`src/rtl/pulse_gen.sv`:
```
// pulse_gen: windowed pulse-train generator; each tim025 boundary loads a pulse count for the next window.
// Optional PULSE_GEN_SAT_EN clamps the requested count to 250.
`default_nettype none

module pulse_gen #(
  parameter int unsigned HIGH_CYC = 4,
  parameter int unsigned LOW_CYC  = 4
) (
  input  logic       clk_in,
  input  logic       reset,
  input  logic       tim025,
  input  logic [7:0] data_in,
  output logic       sig_out,
  output logic       busy,
  output logic [7:0] sent_cnt
);

  typedef enum logic [1:0] {
    ARMED = 2'd0,
    HIGH  = 2'd1,
    LOW   = 2'd2,
    DONE  = 2'd3
  } state_t;

  localparam logic [7:0] HIGH_LOAD = 8'(HIGH_CYC - 1);
  localparam logic [7:0] LOW_LOAD  = 8'(LOW_CYC - 1);

  state_t     state_q;
  logic       sig_out_q;
  logic       busy_q;
  logic [7:0] sent_cnt_q;
  logic [7:0] sent_q;
  logic [7:0] target_q;
  logic [7:0] remaining_q;
  logic [7:0] phase_q;

  logic [7:0] target_d;
  logic [7:0] sent_d;
  logic       start_ok;

`ifdef PULSE_GEN_SAT_EN
  localparam logic [7:0] SAT_MAX = 8'd250;
  assign target_d = (data_in > SAT_MAX) ? SAT_MAX : data_in;
`else
  assign target_d = data_in;
`endif

  // The target comparison keeps sent from ever passing the loaded count.
  assign start_ok = (remaining_q != 8'd0) && (sent_q < target_q);
  assign sent_d   = sent_q + 8'd1;

  always_ff @(posedge clk_in or negedge reset) begin
    if (!reset) begin
      state_q     <= ARMED;
      sig_out_q   <= 1'b0;
      busy_q      <= 1'b0;
      sent_cnt_q  <= 8'd0;
      sent_q      <= 8'd0;
      target_q    <= 8'd0;
      remaining_q <= 8'd0;
      phase_q     <= 8'd0;
    end else if (tim025) begin
      state_q     <= ARMED;
      sig_out_q   <= 1'b0;
      busy_q      <= 1'b0;
      sent_cnt_q  <= sent_q;
      sent_q      <= 8'd0;
      target_q    <= target_d;
      remaining_q <= target_d;
      phase_q     <= 8'd0;
    end else begin
      case (state_q)
        ARMED: begin
          if (start_ok) begin
            state_q   <= HIGH;
            sig_out_q <= 1'b1;
            busy_q    <= 1'b1;
            sent_q    <= sent_d;
            phase_q   <= HIGH_LOAD;
          end else begin
            state_q   <= DONE;
          end
        end
        HIGH: begin
          if (phase_q == 8'd0) begin
            state_q     <= LOW;
            sig_out_q   <= 1'b0;
            remaining_q <= remaining_q - 8'd1;
            phase_q     <= LOW_LOAD;
          end else begin
            phase_q     <= phase_q - 8'd1;
          end
        end
        LOW: begin
          if (phase_q != 8'd0) begin
            phase_q   <= phase_q - 8'd1;
          end else if (start_ok) begin
            state_q   <= HIGH;
            sig_out_q <= 1'b1;
            sent_q    <= sent_d;
            phase_q   <= HIGH_LOAD;
          end else begin
            state_q   <= DONE;
            busy_q    <= 1'b0;
          end
        end
        DONE: begin
          sig_out_q <= 1'b0;
          busy_q    <= 1'b0;
        end
        default: begin
          state_q   <= ARMED;
          sig_out_q <= 1'b0;
          busy_q    <= 1'b0;
        end
      endcase
    end
  end

  assign sig_out  = sig_out_q;
  assign busy     = busy_q;
  assign sent_cnt = sent_cnt_q;

endmodule

`default_nettype wire

```
`config.mk`:
```
export PLATFORM = asap7
export DESIGN_NAME = pulse_gen
export DESIGN_NICKNAME = d
export VERILOG_FILES = /design/src/rtl/pulse_gen.sv
export SDC_FILE = /design/constraint.sdc
export NUM_CORES = 1
export LEC_CHECK = 0
export CORE_MARGIN = 1.5
export CORE_UTILIZATION = 55
export CORNER = BC
export DETAILED_ROUTE_END_ITERATION = 12
export DONT_BUFFER_PORTS = 1
export GPL_TIMING_DRIVEN = 0
export PLACE_DENSITY = 0.72
export SLEW_MARGIN = 20
export SYNTH_ARGS = -nofsm -noshare
export SYNTH_HDL_FRONTEND = slang
export SYNTH_SLANG_ARGS = --single-unit
export TNS_END_PERCENT = 10
```
`constraint.sdc`:
```
# times in ps, capacitances in fF
create_clock -name clk_in -period 370 [get_ports clk_in]
set_input_delay 18.5 -clock clk_in [delete_from_list [all_inputs] [get_ports clk_in]]
set_output_delay 18.5 -clock clk_in [all_outputs]
set_load 1 [all_outputs]
```
==> results.md, run 1 <==
* Core area at 63.85 um^2
* Synth warn at 1
* DR pass1 iterations at 4
* Port buffer count at 0
* Max-slew violation count at 0
* Clock Skew at 4.764 ps
* Gr ovfl total at 0
* WL M4 at 58 um
* Top-area cell type share of the netlist area at 0.4531
* Drt total wl at 664 um
* CTS resizes at 0
* Design Area, Final at 42.63 um^2
* Yosys top cell by area: DFFASRHQNx1
* Drt wl/cell at 1.725 um
* DP Cell Count at 355
* Reg2Reg Capture Point: remaining_q[7]
* IO Pins at 21
* Fin crit share at 0.6598
* Slew HR at 0.5022
* Setup TNS at 0 ps
* CP Launch Point: phase_q[0]
* Layout Nets at 337
* Power Dens Cells at 15850 nW/um^2
* Placer congestion estimate at 0.5457
* Worst Hold Class: in2async
* Total CTS buffers at 5
* Critical path endpoint category: flop
* Number of synthesized register bits at 44
* Area delta synth->final at 15.80%
* Die Height at 11.18 um
* DRT antenna net count at 0
* M3 wire length at 331 um
* Worst-path fanout max at 8
* CP Launch Type: flop
* Remaining DRCs at 0
* Clock Root Buffer: BUFx2
* Fin cells at 385
* Post-Syn Area at 36.82 um^2
* Total Die Area at 125.0 um^2
* Comb pwr share at 0.528
* Flop2flop setup slack at 126 ps
* Worst EP required at 401 ps
* Sw power at 0.2888 mW
* Fillers at 346
* Die W at 11.18 um
* Vias at 2515
* Net Sw Frac at 0.4275
* All-Layer GR Usage at 0.06728
* Main flop type after synthesis: DFFASRHQNx1
* DP Wirelength at 479.1 um
* Initial drt markers at 107
* Bufs on Longest Clock Path at 2
* Leakage power at 20.31 nW
* Global-route wire length before repair at 1087 um
* Clock sinks at 44
* Worst-Skew Late Latency at 43 ps
* Transition time at the pin with the least slew margin at 159.3 ps
* PnR worst setup slack at 125.9 ps
* WL M2 at 260 um
* Critical path class: reg2reg
* Share of layout cells above drive strength 1 at 0.3211
* N_diodes at 0
* Max frequency at 4097 MHz
* Commonest cells post-synth: DFFASRHQNx1, INVx1, AO21x1
* Post-placement cell area at 40.39 um^2
* Num rows at 29
* Initial Util at 0.5766
* Max Cap Violations at 0
* Min cycle time layout at 244.1 ps
* Seq pwr share at 0.339
* Reg-to-reg startpoint: phase_q[0]
* TritonCTS clock tree: built
* Peak VDD IR at 3.602 mV
* Post-CTS Repair Setup Buffers at 0
* Most common cell in the netlist: DFFASRHQNx1
* H-tree Lvls at 2
* Gate Count Post-Synth at 254
* Seq/Total Area, Yosys at 0.4531
* Vias in the first global route at 2290
* Largest net degree at the start of global routing at 45
* Synth area leaders: DFFASRHQNx1, AO21x1, OA21x2
* Clk pwr share at 0.134
* Pre-CTS WS at 133.3 ps
* WHS at 0.9443 ps
* Setup-failing EPs final at 0
* Internal power at 0.3867 mW
* RSZ-0062 raised after global routing: false
* Vias per cell at 6.532
* Run status: complete, no violations
* Post-synth ARST share at 1.000
* Layout Utilization at 0.6677
* WP data arrival at 275 ps
* Final Hold Vio Count at 0
* Syn Area/Cell at 0.1449 um^2
* Yosys cell types at 34
* Worst r2r path cells at 8
* PnR Total Power at 0.6756 mW
* Clock-pin slew on the worst setup and hold paths at 34 ps
## worst max-delay path by stage
stage / to / cells past startpoint
floorplan: sent_q[6] / 7
finish: remaining_q[7] / 8
global placement: sent_q[6] / 7
CTS: sent_q[6] / 7
global route: remaining_q[7] / 8
detailed placement: sent_q[6] / 7
## flip-flops by register name, indices dropped and copies added (netlist names)
signal and cells:
target_q 8, sent_cnt 8, sent_q 8, remaining_q 8
sig_out 1, busy 1, state_q 2, phase_q 8
## what timing repair did
item / 4_1_cts / 5_1_grt
hold buffers: 22 / 0
setup endpoints to repair: 0 / 0
endpoints found under the hold margin: 60 / 0
## metal layers
metal / track usage / part of all wire
M7: 0 / 0
M6: 0 / 0
M5: 0.01600 / 0.021
M4: 0.02130 / 0.087
M3: 0.1355 / 0.50
M2: 0.1542 / 0.39
## cells by family (layout without fill, tap and decap cells)
| group | count (synthesis) | in the layout | share of synthesized area |
|---|---|---|---|
| compound gates | 78 | 78 | 0.2483 |
| simple gates | 74 | 74 | 0.1822 |
| buf+inv | 46 | 76 | 0.06733 |
| flops | 44 | 44 | 0.4531 |
| xor+xnor | 10 | 10 | 0.04436 |
| fa+ha+maj | 1 | 1 | 0.003564 |
| other cells | 1 | 44 | 0.001188 |
## final cells by class
type                       count  area (um^2)  area share
buffer                        13        1.035     0.02428
clock buffer                   5       0.3645    0.008550
clock inverter                 3       0.2770    0.006498
inverter                      33        1.443     0.03386
multi-input combinational    163        17.61      0.4131
sequential                    44        16.68      0.3912
tap                           58        1.691     0.03967
tie                           44        1.925     0.04514
timing repair buffer          22        1.604     0.03762
## layout by cell type (no fill, tap or decap), drive strengths merged
cell	synthesis	layout
AND2	13	13
AND3	13	13
AND4	6	6
AND5	4	4
AO21	21	21
AO211	1	1
AO22	2	2
AO221	1	1
AO222	1	1
AO31	3	3
AOI21	5	5
AOI211	3	3
AOI22	1	1
BUF	13	40
DFFASRHQN	44	44
INV	33	36
MAJ	1	1
NAND2	13	13
NOR2	11	11
OA21	16	16
OA211	13	13
OA22	1	1
OAI21	8	8
OAI22	2	2
OR2	4	4
OR3	9	9
OR5	1	1
TIEHI	1	44
XNOR2	8	8
XOR2	2	2
## critical path, cell delays in order, from the launching register on
cell and delay (ps):
DFFASRHQNx1 57, AND3x1 20, BUFx2 22, AND4x1 36, AND3x1 29, AND3x1 22
XOR2x2 21, OAI21x1 8, BUFx2 15
## power groups by stage
stage	logic [mW]	registers, mW	clock network, mW
2_1_floorplan	0.318	0.228	0
3_3_place_gp	0.343	0.232	0
3_5_place_dp	0.345	0.233	0
4_1_cts	0.355	0.229	0.0921
5_1_grt	0.372	0.231	0.0961
6_report	0.356	0.229	0.0902
Power figures use the tool's default switching activity.
==> inputs of run 2 (changes only) <==
clock period = 250 ps   (was 370 ps; I/O delays follow)
==> results.md, run 2 (same netlist as run 1, synthesis figures left out) <==
* Run status: complete, no violations
* Worst Hold Class: in2reg
* Die W at 11.18 um (unchanged)
* DR pass1 iterations at 3 (-1)
* Flop2flop setup slack at 5 ps (-121 ps)
* Transition time at the pin with the least slew margin at 152.7 ps (-6.598 ps)
* Clock Root Buffer: BUFx2
* N_diodes at 0 (unchanged)
* Critical path endpoint category: flop
* Peak VDD IR at 5.330 mV (+48%)
* Highest metal used: M5
* Worst-path fanout max at 10 (+2)
* Leakage power at 20.48 nW (+0.81%)
* TritonCTS clock tree: built
* Vias at 2524 (+0.36%)
* Vias per cell at 6.505 (-0.42%)
* DP Wirelength at 479.1 um (unchanged)
* Max frequency at 4076 MHz (-0.49%)
* Total Die Area at 125.0 um^2 (unchanged)
* DRT antenna net count at 0 (unchanged)
* Largest net degree at the start of global routing at 45 (unchanged)
* Min cycle time layout at 245.3 ps (+1.209 ps)
* Power Dens Cells at 23440 nW/um^2 (+48%)
* IO Pins at 21 (unchanged)
* Setup TNS at 0 ps (unchanged)
* Register Area at 16.68 um^2 (unchanged)
* Slowest CP cell: DFFASRHQNx1
* WP data arrival at 274 ps (about the same)
* RSZ-0062 raised after global routing: false
* Placer congestion estimate at 0.5457 (unchanged)
* Vias in the first global route at 2328 (+1.7%)
* CTS resizes at 0 (unchanged)
* Worst Min Path Start: data_in[7]
* Drt total wl at 667 um (+0.45%)
* All-Layer GR Usage at 0.06733 (about the same)
* Worst-Skew Late Latency at 43 ps (about the same)
* Global-route wire length before repair at 1089 um (+0.18%)
* Die Height at 11.18 um (unchanged)
* CP bufs+invs at 1 (-1)
* Most frequent cells in the layout: DFFASRHQNx1, TIEHIx1, BUFx2, INVx1, AO21x1
* Drt wl/cell at 1.719 um (-0.32%)
* Layout Utilization at 0.6714 (+0.003654)
* Max-slew violation count at 0 (unchanged)
* Largest stage delay on the critical path at 61 ps (+4 ps)
* CP cell instances: XNOR2x1 -> OA211x2 -> OA211x2 -> AO211x2 -> BUFx6f -> OR5x1 -> OAI21x1
* Critical path class: reg2reg
* Total CTS buffers at 5 (unchanged)
* Multi-input gate area at 17.61 um^2 (unchanged)
* Layout Nets at 340 (+0.89%)
* Delay-heaviest family, CP: compound AO/OA/AOI/OAI gates
* WHS Path Cells at 5
* Final Hold Vio Count at 0 (unchanged)
* Initial Util at 0.5766 (unchanged)
* Reg-to-reg startpoint: target_q[6]
* Worst Hold Path EP: target_q[7]
* H-tree Lvls at 2 (unchanged)
* Worst r2r path cells at 7 (-1)
* Setup-failing EPs final at 0 (unchanged)
* Remaining DRCs at 0 (unchanged)
* Fin crit share at 0.9813 (+0.3215)
* Bufs on Longest Clock Path at 2 (unchanged)
* Reg2Reg Capture Point: sent_q[6]
* Fillers at 345 (-0.29%)
* Worst EP required at 278 ps (-122 ps)
* Core area at 63.85 um^2 (unchanged)
* Clock sinks at 44 (unchanged)
* WL M2 at 263 um (+1.2%)
* Num rows at 29 (unchanged)
* Port buffer count at 0 (unchanged)
* M3 wire length at 331 um (unchanged)
* Share of layout cells above drive strength 1 at 0.3273 (+0.006172)
* Most frequent CP cell: OA211x2
* Max Cap Violations at 0 (unchanged)
* WL M4 at 56 um (-3.4%)
* Gr ovfl total at 0 (unchanged)
* CP Launch Type: flop
* Slew HR at 0.5229 (+0.02062)
* Initial drt markers at 93 (-13%)
* Clock-pin slew on the worst setup and hold paths at 33 ps (about the same)
* Area delta synth->final at 16.43%
* Clock Skew at 4.735 ps (-0.02969 ps)
==> run 2: changes by cell type in the layout (fill, tap and decap cells not counted) <==
| cell | previous run | this run |
|---|---|---|
| BUFx3 | 1 | 2 |
| BUFx2 | 38 | 40 |
==> run 2: power by group <==
group          leakage, nW  total (mW)  switching, mW  internal, mW
Sequential            4.87       0.337         0.0527         0.284
Combinational         15.2       0.534          0.279         0.255
Clock                0.429       0.134         0.0967        0.0368
==> run 2: layer usage <==
| metal | GRT usage | vias to the layer above |
|---|---|---|
| M7 | 0 | - |
| M6 | 0 | 0 |
| M5 | 0.01667 | 0 |
| M4 | 0.02066 | 14 |
| M3 | 0.1372 | 124 |
| M2 | 0.1524 | 1410 |
| M1 | - | 976 |
==> run 2: cell type report <==
cell class / instances / share of cell area
repair buffers: 25 / 0.04286
inverters: 33 / 0.03367
multi-input cells: 163 / 0.4109
plain buffers: 13 / 0.02415
clock inverters: 3 / 0.006463
flip-flops and latches: 44 / 0.3891
tie cells: 44 / 0.04490
well taps: 58 / 0.03946
clock buffers: 5 / 0.008503
==> run 2: tightest hold or removal path, delay by kind of cell <==
| kind | cells | cell delay [ps] |
|---|---|---|
| AOI/OAI and AO/OA | 1 | 6 |
| and+or+nand+nor | 1 | 6 |
| buffers and inverters | 3 | 36 |
==> run 2: worst max path at each step <==
stage	from	slack, ps	endpoint	cells after the start
3_5_place_dp	target_q[6]	13	sent_q[6]	7
2_1_floorplan	target_q[6]	24	sent_q[6]	7
6_report	target_q[6]	5	sent_q[6]	7
5_1_grt	target_q[6]	2	sent_q[6]	7
4_1_cts	target_q[6]	7	sent_q[6]	7
3_3_place_gp	target_q[6]	15	sent_q[6]	7
==> run 2: what timing repair did <==
item	4_1_cts	5_1_grt
setup endpoints to repair	0	1
setup buffers	0	1
endpoints found under the hold margin	61	1
hold buffers	23	1
==> run 2: through the flow <==
step | total power [mW] | area [um^2] | hold slack [ps] | worst slack, ps | instances
5_1_grt | 1.040 | 42.87 | 1.592 | 2.217 | 388
6_report | 1.005 | 42.87 | 2.380 | 4.680 | 388
4_1_cts | 1.000 | 42.70 | 1.182 | 6.951 | 386
3_5_place_dp | 0.8554 | 40.39 | -3.335 | 13.28 | 355
3_3_place_gp | 0.8507 | 40.39 | -3.385 | 14.80 | 355
2_1_floorplan | 0.8078 | 38.70 | -4.404 | 23.97 | 297
